==> config.mk <==
export PLATFORM = ihp-sg13g2
export DESIGN_NAME = serpent_dec_ctrl
export DESIGN_NICKNAME = d
export VERILOG_FILES = /design/src/rtl/serpent_dec_ctrl.sv
export SDC_FILE = /design/constraint.sdc
export NUM_CORES = 1
export LEC_CHECK = 0
export ABC_AREA = 1
export BUFFER_PORTS_ARGS = -buffer_cell sg13g2_buf_4
export CORE_UTILIZATION = 46
export DETAILED_ROUTE_END_ITERATION = 8
export PLACE_DENSITY = 0.86
export SLEW_MARGIN = 40
export SYNTH_ARGS = -nofsm -noshare
export SYNTH_HDL_FRONTEND = slang
export SYNTH_SLANG_ARGS = --single-unit
==> constraint.sdc <==
create_clock -name i_clk -period 1.5 [get_ports i_clk]
set_clock_uncertainty 0.15 [all_clocks]
set_input_delay 0.3 -clock i_clk [delete_from_list [all_inputs] [get_ports i_clk]]
set_output_delay 0.3 -clock i_clk [all_outputs]
set_load 0.05 [all_outputs]
==> src/rtl/serpent_dec_ctrl.sv <==
// Iterative round sequencer for the Serpent decryption core: loads one ciphertext
// block, steps the external inverse-round datapath NUM_ROUNDS-1 down to 0, hands off.
module serpent_dec_ctrl #(
    parameter int unsigned NUM_ROUNDS = 32
) (
    input  logic         i_clk,
    input  logic         i_rst_n,
    input  logic         i_clear,
    input  logic         i_key_ready,
    input  logic         i_in_valid,
    output logic         o_in_ready,
    input  logic [127:0] i_in_data,
    output logic [5:0]   o_round,
    output logic [5:0]   o_key_idx,
    output logic [127:0] o_round_data,
    input  logic [127:0] i_round_data,
    output logic         o_busy,
    output logic         o_out_valid,
    input  logic         i_out_ready,
    output logic [127:0] o_out_data
);

    localparam logic [5:0] LAST_ROUND = 6'(NUM_ROUNDS - 1);

    typedef enum logic [1:0] {
        IDLE = 2'd0,
        RUN  = 2'd1,
        DONE = 2'd2
    } state_t;

    state_t        state_q;
    state_t        state_d;
    logic [5:0]    round_q;
    logic [127:0]  data_q;
    logic          accept;

    assign accept = i_in_valid & o_in_ready;

    // NOTE: registers are written with non-blocking assignments so every flop
    // samples the pre-edge values of its neighbours, matching real hardware.
    always_ff @(posedge i_clk or negedge i_rst_n) begin
        if (!i_rst_n) begin
            state_q <= IDLE;
        end else begin
            state_q <= state_d;
        end
    end

    // NOTE: every output of a combinational block gets a default before any
    // branch; a path that leaves it unassigned would infer a latch.
    always_comb begin
        state_d = state_q;
        if (i_clear) begin
            state_d = IDLE;
        end else begin
            unique case (state_q)
                IDLE: if (accept) state_d = RUN;
                RUN:  if (round_q == '0) state_d = DONE;
                DONE: if (i_out_ready) state_d = accept ? RUN : IDLE;
                default: state_d = IDLE;
            endcase
        end
    end

    always_comb begin
        o_busy      = (state_q == RUN);
        o_out_valid = (state_q == DONE);
        o_in_ready  = i_key_ready & ~i_clear &
                      ((state_q == IDLE) | ((state_q == DONE) & i_out_ready));
    end

    // Round counter and block state; the block is kept across an abort so the
    // datapath input stays quiet until the next load.
    always_ff @(posedge i_clk or negedge i_rst_n) begin
        if (!i_rst_n) begin
            round_q <= '0;
            data_q  <= '0;
        end else if (i_clear) begin
            round_q <= '0;
        end else begin
            unique case (state_q)
                IDLE, DONE: begin
                    if (accept) begin
                        round_q <= LAST_ROUND;
                        data_q  <= i_in_data;
                    end
                end
                RUN: begin
                    data_q <= i_round_data;
                    if (round_q != '0) round_q <= round_q - 6'd1;
                end
                default: round_q <= '0;
            endcase
        end
    end

    assign o_round      = round_q;
    assign o_key_idx    = round_q;
    assign o_round_data = data_q;
    assign o_out_data   = data_q;

endmodule

After elaboration in Yosys (flattened, before gate mapping)
Index checks and enable logic that the tools add are counted.
- flip-flop bits (word level): 136
- output and inout port bits: 271
- logic and storage cells: 38
- add/subtract/negate cells: 1
- eq/ne operators: 8
- muxes and demuxes: 12
- bitwise operators: 6
- reduce and logical (&&, ||, !) cells: 8
- operators by type and width (kind ; number):
    128-bit one-hot mux with 2 select lines ; 1
    128-bit two-way mux ; 1
    6-bit two-way mux ; 3
    6-bit one-hot mux with 2 select lines ; 1
    3-bit by 2-bit inequality test with 1-bit output (second input constant) ; 3
    2-bit two-way mux ; 4
    6-bit zero test ; 1
    3-bit inequality test (second input constant) ; 2
    2-bit one-hot mux with 3 select lines ; 1
    3-bit AND reduction ; 2
    6-bit nonzero test ; 1
    6-bit by 1-bit subtractor with 6-bit output (second input constant) ; 1
    1-bit AND ; 4
    2-bit by 1-bit == test with 1-bit output (second input constant) ; 1
    2-bit == test (second input constant) ; 1
    2-bit zero test ; 1
    2-bit inequality test (second input constant) ; 1
    2-bit AND reduction ; 1
    2-bit nonzero test ; 1
    2-bit OR reduction ; 1
    1-bit two-way mux ; 1
    1-bit inverter ; 1
    1-bit OR ; 1

Depth between registers and ports, before layout
Gate-level depths: netlist (run 1).
- depth after elaboration: 9
- depth in mapped cells: 10
- gate-level depth less buffers: 6

Worst setup path after synthesis (run 1)
Ideal clock, no wire load.
- path type: input-to-reg
- from: in i_clear
- to: reg data_q[0] (netlist: o_out_data[0])
- setup time: 0.122 ns
- data arrival time: 1.001 ns
- required time: 1.228 ns
- setup slack: 0.227 ns
- cell stages on the path: 8
- buffers on the path: 3
- cell sequence: nor2_2 nand4_1 nand2b_2 buf_8 buf_16 buf_8 nor2_1 a21oi_2
- longest elaborated chain between the ends: 6
- ends and longest elaborated chain (what ; line ; text):
    start, declared ; 8 ; input logic i_clear,
    1-bit inverter (no line) (*) ; -- ;
    1-bit AND (2 in a row) ; 68 ; o_in_ready = i_key_ready & ~i_clear &
    1-bit AND ; 37 ; assign accept = i_in_valid & o_in_ready;
    2-bit inequality test (no line) ; -- ;
    3-bit AND reduction (no line) (*) ; -- ;
    end signal, assigned ; 85 ; data_q <= i_in_data;
    end signal, assigned ; 89 ; data_q <= i_round_data;
    end, declared ; 34 ; logic [127:0] data_q;
Every way passes the cells marked *; elsewhere a longest branch is shown, timed or not.
A chain may end at the register's enable or synchronous reset.

Final worst setup path (run 1)
- from: reg state_q[0]
- to: out o_in_ready
- longest elaborated chain between the ends: 4
- ends and longest elaborated chain (what ; line ; text):
    start, declared ; 31 ; state_t state_q;
    start signal, assigned ; 45 ; state_q <= state_d;
    2-bit == test ; 69 ; ((state_q == IDLE) | ((state_q == DONE) & i_out_ready));
    1-bit AND ; 69 ;
    1-bit OR (*) ; 69 ;
    1-bit AND (*) ; 68 ;
    end, declared ; 11 ; output logic o_in_ready,
Marks and branches as above.

==> impl_metrics.tcl, run 1 <==
set metrics [dict create \
    crit_required_ns 1.05 \
    synth.distinct_cells 21 \
    die_h_um 209.7 \
    mostFrequentLayoutCell "buf_4" \
    die_area_um2 43990 \
    preCtsSetupSlack_ns -0.1210 \
    yosys.area.top_type "dfrbpq_1" \
    synthXorXnorAreaFrac_pct 0.2067 \
    netlist_area_um2 14050 \
    hold_buffers 0 \
    arrival_ns 0.98 \
    syn_nets 1149 \
    tightest_slew_ns 0.2458 \
    top_usage_layer "Metal2" \
    antenna_found_initial 0 \
    tap_cells 0 \
    multi_input_area_um2 5418 \
    detail-route-antenna-nets 0 \
    worstSetupStartpointType "register" \
    grt.metal4_usage_pct 0.2702 \
    syn_to_final_growth_pct 62.39 \
    track_usage_pct 13.92 \
    h-tree-depth 5 \
    yosys_warnings 1 \
    clock.fmax_mhz 697.2 \
    layout_common_cells "buf_4 (538), dfrbpq_1 (134), nor2_1 (132), o21ai_1 (130), nand2b_1 (129)" \
    place_area_um2 21180 \
    synth_comb_area_leader "compound AO/OA/AOI/OAI gates" \
    finalCritPeriodShare_pct 95.62 \
    synth_seq_area_share_pct 47.44 \
    violations "fanout limit" \
    worst-r2r-cell-count 9 \
    cts_tree "built" \
    timing.final.ws_setup_ns 0.06570 \
    setup_violations 0 \
    final_hold_viol_count 0 \
    tns_ns 0 \
    antennaDiodeCount 0 \
    dp.cells 1358 \
    syn_inst 887 \
    drtIter0Drc 453 \
    rows 45 \
    grt_use_metal2_pct 37.79 \
    cts-root-buf "buf_8" \
    grt_max_degree 17 \
    gp_congestion 0.6156 \
    wl_metal3_mm 18.72 \
    clk_latency_ns 0.36 \
    ios 533 \
    vias 7929 \
    io_buffers 532 \
    synth-compound-area-share_pct 22.03 \
    p_leak_nw 706.0 \
    whs_ns 0.02715 \
    layout-drive-gt1-share_pct 53.67 \
    min_path_cells 3 \
    worstPathCellList "nor2_2 > buf_8 > and3_1 > buf_8" \
    synth-simple-area-share_pct 16.32 \
    wl_mm 47.09 \
    cts_buffers 49 \
    period_minus_slack_ns 1.434 \
    synth_top_area_share_pct 47.44 \
    crit_path_end_kind "primary output" \
    grt_setup_unrepaired "true" \
    hpwl_mm 38.91 \
    cts.path.max_buffers 3 \
    critPathMaxStageDelay_ns 0.20 \
    drv_fanout 1 \
    max-vdd-ir-drop_uv 12520 \
    core_um2 29640 \
    initial_core_util_pct 47.39 \
    wl_metal2_mm 26.83 \
    slowest_stage "dfrbpq_2" \
    drv_cap 0 \
    drc_errors 0 \
    die_w_um 209.7 \
    synth.area.mux_share_pct 0 \
    ys_ff_latch 136 \
    slew_violations 0 \
    clk_pin_slew_ns 0.02 \
    via_per_inst 5.600 \
    p_per_area_nw_per_um2 847.0 \
    final_nets 1672 \
    grt_pass1_vias 8076 \
    hold_path_class "in -> reg" \
    total_power_mw 19.32 \
    crit_type "reg -> out" \
    cts.sinks 136 \
    seqCellArea_um2 6666 \
    synthTopCellsByArea "dfrbpq_1 (47%), a21oi_2 (12%), o21ai_1 (8.4%)" \
    wl_metal4_mm 1.537 \
    grt_overflow_total 0 \
    crit_path_max_fanout 8 \
    slew_headroom_pct 90.20 \
    grtUsagemetal3_pct 19.71 \
    wire_per_inst_um 33.25 \
    fin_cells 1416 \
    dr.pass1.iters 5 \
    crit_path_frequent_cell "buf_8" \
    status "finished, violations left" \
    grt_pass1_wl_mm 67.93 \
    fillCellCount 1160 \
    fin_area_um2 22810 \
    synth.avg_cell_area_um2 15.83 \
    utilization_pct 76.96 \
]
Yosys cell counts, drive strengths merged:
library cell / instances
a21oi: 139
and3: 1
buf: 192
dfrbpq: 136
inv: 9
nand2: 10
nand2b: 130
nand3: 2
nand4: 2
nor2: 133
nor2b: 1
o21ai: 130
xnor2: 2
repair_timing:
item,4_1_cts,5_1_grt
setup buffers,0,1
gates cloned,0,0
pin swaps,0,2
gates resized for setup,9,6
setup endpoints to repair,5,4
layout make-up:
type	instances	share of cell area, %
clock buffer	49	6.595
clock inverter	8	0.1909
inverter	9	0.2307
multi-input combinational	550	23.75
sequential	136	29.23
timing repair buffer	664	40.00
registers in the layout (all words and copies together) (netlist names):
name,count
o_key_idx,6
o_out_data,128
state_q,2
critical path, delay by kind of cell, from the launching register on:
kind                   cells  cell delay (ns)
buffers and inverters      2             0.20
flip-flops                 1             0.20
AND/OR/NAND/NOR            2             0.22
layer usage:
| metal | part of all wire (%) | vias up |
|---|---|---|
| Metal1 | - | 3964 |
| Metal2 | 57 | 3773 |
| Metal3 | 40 | 192 |
| Metal4 | 3.3 | 0 |
| Metal5 | 0 | - |
cell families (layout without fill, tap and decap cells):
| group | Yosys count | count (layout) |
|---|---|---|
| AO/OA/AOI/OAI | 269 | 269 |
| XOR/XNOR | 2 | 2 |
| buffers and inverters | 201 | 730 |
| flip-flops | 136 | 136 |
| AND/OR/NAND/NOR | 279 | 279 |
final timing paths:
kind,slack [ns],startpoint,endpoint
min in group asynchronous,0.12,i_rst_n,o_out_data[53]
max in group asynchronous,0.62,i_rst_n,o_out_data[105]
min reg2reg,0.18,o_out_data[99],o_out_data[99]
min,0.03,i_round_data[98],o_out_data[98]
max,0.07,state_q[0],o_in_ready
max reg2reg,0.07,state_q[1],o_out_data[56]
report_power, final:
| part | internal, mW | switching [mW] | total, mW |
|---|---|---|---|
| logic | 2.89 | 5.04 | 7.94 |
| registers | 6.13 | 0.769 | 6.89 |
| clock network | 3.17 | 1.32 | 4.49 |
Note: power is estimated with default switching activity, not from simulation.
==> run 2: changes to the inputs <==
Settings changed: CORE_UTILIZATION 46 to 49, PLACE_DENSITY 0.86 to 0.91, SKIP_LAST_GASP set to 1.
Clock period 1.5 ns to 1.7 ns, I/O delays scaled along.
==> run 2 against run 1 <==
Compared with the run above: the flow still finishes with violations (fanout limit); setup slack improved by 0.054 ns; final area is 1.4% lower; combinational power shrank 12%; critical path depth did not move; core utilization is 3.1 points higher; die area fell by 5.1%; sequential power decreased by 12%; final cell count about the same; count of clock-buffer cells in the layout is the same; via count up 1.1%; sequential cell count unchanged.
==> impl_metrics.tcl, run 2 (synthesis gave the netlist of run 1 again) <==
set metrics [dict create \
    tns_ns 0 \
    layout_common_cells "buf_4 (533), dfrbpq_1 (136), nor2_1 (132), o21ai_1 (130), nand2b_1 (129)" \
    ios 533 \
    crit_path_end_kind "primary output" \
    cts-root-buf "buf_8" \
    fillCellCount 1029 \
    critPathMaxStageDelay_ns 0.20 \
    mostFrequentLayoutCell "buf_4" \
    max-vdd-ir-drop_uv 7964 \
    wire_per_inst_um 33.89 \
    finalCritPeriodShare_pct 92.98 \
    path_delay_family "buffers and inverters" \
    grt_max_degree 17 \
    status "finished, violations left" \
    drc_errors 0 \
    setup_violations 0 \
    final_nets 1671 \
    dr.pass1.iters 4 \
    postCtsSetupRepairBufs 0 \
    h-tree-depth 5 \
    rows 44 \
    grt_setup_unrepaired "false" \
    slew_violations 0 \
    arrival_ns 1.09 \
    antenna_found_initial 0 \
    p_per_area_nw_per_um2 755.8 \
    path_buf_inv 2 \
    slowest_stage "dfrbpq_1" \
    reg2reg_slack_ns 0.14 \
    hold_buffers 0 \
    crit_path_max_fanout 8 \
    crit_required_ns 1.21 \
    drv_cap 0 \
    final_hold_viol_count 0 \
    clk_latency_ns 0.36 \
    worstSetupStartpointType "register" \
    cts.sinks 136 \
    cts_tree "built" \
    die_h_um 204.3 \
    slew_headroom_pct 89.47 \
    grt_pass1_vias 8055 \
    wl_mm 47.95 \
    grt_pass1_wl_mm 68.20 \
    violations "fanout limit" \
    layout-drive-gt1-share_pct 51.31 \
    die_area_um2 41740 \
    total_power_mw 17.00 \
    hpwl_mm 39.45 \
    antennaDiodeCount 0 \
    die_w_um 204.3 \
    syn_to_final_growth_pct 60.15 \
    cts_buffers 49 \
    largest_register_ffs 128 \
    cts_resized 0 \
    crit_type "reg -> out" \
    clock.fmax_mhz 632.7 \
    core_um2 28100 \
    worstPathCellList "nor2_2 > buf_1 > and3_1 > buf_4" \
    clk_pin_slew_ns 0.02 \
    preCtsSetupSlack_ns 0.01223 \
    grt_overflow_total 0 \
    via_per_inst 5.666 \
    tightest_slew_ns 0.2641 \
    p_leak_nw 623.9 \
    drtIter0Drc 542 \
    detail-route-antenna-nets 0 \
    io_buffers 532 \
    initial_core_util_pct 49.98 \
    cts.path.max_buffers 3 \
    vias 8017 \
    period_minus_slack_ns 1.581 \
    track_usage_pct 14.88 \
    gp_congestion 0.6062 \
    tap_cells 0 \
    hold_path_class "in -> async" \
    timing.final.ws_setup_ns 0.1194 \
    drv_fanout 1 \
]
## run 2: final cells by class
cell class / count / area, um2 / area share (%)
clock buffer: 49 / 1504 / 6.687
timing repair buffer: 663 / 8818 / 39.20
sequential: 136 / 6662 / 29.62
multi-input combinational: 550 / 5414 / 24.07
clock inverter: 8 / 43.55 / 0.1936
inverter: 9 / 50.80 / 0.2259
## run 2: worst register-to-register path, stage by stage (launching register included)
cell and delay (ns):
dfrbpq_1 0.21, nand2_1 0.12, nor2_1 0.17, nand2b_2 0.17, buf_8 0.11, buf_8 0.08
buf_4 0.08, buf_1 0.17, buf_1 0.11, a21oi_1 0.06
## run 2: worst paths after layout
check / start / end / cells after the start
min: i_rst_n / o_out_data[7] / 1
max reg2reg: state_q[0] / o_out_data[95] / 9
max: state_q[0] / o_in_ready / 4
max in group asynchronous: i_rst_n / o_out_data[89] / 3
min in group i_clk: i_in_valid / state_q[0] / 3
min reg2reg: o_key_idx[5] / o_key_idx[5] / 2
## run 2: stage by stage
step                      cell area (um2)  std cells  utilization (%)  hold slack [ns]
after floorplan                     14050        887                -           0.1783
after detailed placement            20950       1358            74.54           0.1662
after global placement              20930       1356            74.48           0.1559
final                               22490       1415            80.04          0.05913
after CTS                           22490       1415            80.04          0.04111
after global routing                22490       1415            80.04          0.04078
## run 2: power breakdown
group	internal, mW	total (mW)	switching, mW
clock network	2.80	3.97	1.17
registers	5.40	6.09	0.683
logic	2.49	6.95	4.45
total	10.7	17.0	6.30
## run 2: layer usage
layer	GRT usage, %	wire, um	up-vias
Metal1	-	-	3965
Metal3	20.62	18710	214
Metal4	0.4582	1433	0
Metal2	40.80	27800	3838
Metal5	0	0	-
==> run 3: changes to the inputs <==
Settings changed: ABC_CLOCK_PERIOD_IN_PS set to 1700, CELL_PAD_IN_SITES_DETAIL_PLACEMENT set to 1, CELL_PAD_IN_SITES_GLOBAL_PLACEMENT set to 1, CORE_UTILIZATION 49 to 36.
==> run 3 against run 2 <==
Compared with the run above: the flow still finishes with violations (fanout limit); sequential share of layout area rose by 0.081 points; sequential power about the same; first-iteration DRC count decreased by 29%; die area increased by 30%; fmax shrank 2.4%; sequential cell count unchanged; register-to-register slack is essentially flat; final area down 0.27%; clock power hardly changed; critical path depth increased by 1; via count decreased by 4.8%; setup slack got worse by 0.040 ns; critical path type unchanged; highest routed layer unchanged.
==> impl_metrics.tcl, run 3 (synthesis gave the netlist of run 1 again) <==
set metrics [dict create \
    wl_metal4_um 664 \
    vias 7630 \
    status "finished, violations left" \
    wire_per_inst_um 34.94 \
    cts_buffers 49 \
    ios 533 \
    grt_setup_unrepaired "false" \
    grt_overflow_total 0 \
    p_int_mw 10.69 \
    dp.cells 1348 \
    antenna_found_initial 0 \
    clk_latency_ns 0.36 \
    timing.final.ws_setup_ns 0.07981 \
    slew_violations 0 \
    postCtsSetupRepairBufs 0 \
    max-vdd-ir-drop_uv 14660 \
    fillCellCount 2468 \
    power.switching_mw 6.291 \
    fin_area_um2 22430 \
    total_power_mw 16.99 \
    hpwl_mm 42.00 \
    fin_cells 1405 \
    violations "fanout limit" \
    drc_errors 0 \
    track_usage_pct 11.77 \
    crit_path_end_kind "primary output" \
    grt_max_degree 17 \
    crit_required_ns 1.21 \
    drtIter0Drc 384 \
    final_nets 1661 \
    drv_fanout 1 \
    core_um2 37940 \
    rows 51 \
    io_buffers 532 \
    cts-root-buf "buf_8" \
    setup_violations 0 \
    hold_path_class "in -> reg" \
    p_seq_share_pct 35.8 \
    layout-drive-gt1-share_pct 52.24 \
    cts_tree "built" \
    cts.path.max_buffers 3 \
    tns_ns 0 \
    die_area_um2 54070 \
    preCtsSetupSlack_ns 0.02812 \
    tap_cells 0 \
    utilization_pct 59.12 \
    detail-route-antenna-nets 0 \
    p_per_area_nw_per_um2 757.2 \
    die_w_um 232.5 \
    whs_ns 0.05884 \
    clk_pin_slew_ns 0.03 \
    arrival_ns 1.13 \
    wl_metal2_mm 29.06 \
    critPathMaxStageDelay_ns 0.21 \
    dr.pass1.iters 4 \
    switching_share_pct 37.04 \
    initial_core_util_pct 37.02 \
    worstSetupStartpointType "register" \
    die_h_um 232.5 \
    place_area_um2 20880 \
    gp_congestion 0.6033 \
    slowest_stage "dfrbpq_1" \
    antennaDiodeCount 0 \
    hold_buffers 0 \
    crit_type "reg -> out" \
    period_minus_slack_ns 1.620 \
    cts.sinks 136 \
    via_per_inst 5.431 \
    cts_resized 0 \
    grt_pass1_vias 8220 \
    combPwrFrac_pct 40.8 \
    grt_pass1_wl_mm 70.90 \
    slew_headroom_pct 89.91 \
    syn_to_final_growth_pct 59.71 \
    mostFrequentLayoutCell "buf_4" \
    layout_common_cells "buf_4 (535), dfrbpq_1 (136), nor2_1 (132), o21ai_1 (130), nand2b_1 (129)" \
    clkPwrFrac_pct 23.5 \
    wl_metal3_mm 19.36 \
    finalCritPeriodShare_pct 95.31 \
    drv_cap 0 \
    h-tree-depth 5 \
    final_hold_viol_count 0 \
    wl_mm 49.09 \
    p_leak_nw 1065 \
    clock.fmax_mhz 617.2 \
    largest_register_ffs 128 \
    crit_path_max_fanout 7 \
    worstPathCellList "nand2_1 > buf_8 > buf_1 > inv_1 > buf_4" \
    tightest_slew_ns 0.2530 \
]
run 3: area by class of cell:
class / instances / area [um2] / area share [%]
Inverter: 9 / 50.80 / 0.2265
Sequential cell: 136 / 6662 / 29.70
Clock inverter: 8 / 43.55 / 0.1941
Timing Repair Buffer: 653 / 8756 / 39.04
Clock buffer: 49 / 1504 / 6.706
Multi-Input combinational cell: 550 / 5414 / 24.14
run 3: layer usage:
metal	vias to the layer above	global-route usage, %	share of wire (%)
Metal3	93	16.62	39
Metal5	-	0	0
Metal2	3595	32.08	59
Metal4	0	0.09657	1.4
Metal1	3942	-	-
run 3: power by group through the flow:
stage | Sequential [mW] | Combinational [mW] | Clock (mW)
after global placement | 6.08 | 6.79 | 0
after detailed placement | 6.10 | 6.94 | 0
after global routing | 6.18 | 7.20 | 4.17
after floorplan | 7.23 | 2.99 | 0
final | 6.07 | 6.93 | 3.99
after CTS | 6.09 | 6.97 | 4.01
run 3: worst paths after layout:
| check | depth (start not counted) | startpoint | to | slack [ns] |
|---|---|---|---|---|
| worst max-delay path | 5 | state_q[0] | o_busy | 0.08 |
| worst min-delay path | 3 | i_round_data[94] | o_out_data[94] | 0.06 |
| worst max register to register | 8 | state_q[0] | o_out_data[73] | 0.13 |
| worst min register to register | 2 | o_key_idx[5] | o_key_idx[5] | 0.18 |
| max in group asynchronous | 3 | i_rst_n | o_out_data[92] | 0.82 |
| min in group asynchronous | 2 | i_rst_n | o_out_data[126] | 0.23 |
run 3: critical path: cells and delay by family (launching register included):
kind	cells	cell delay [ns]
AND/OR/NAND/NOR	1	0.14
flip-flops	1	0.21
buffers and inverters	4	0.42
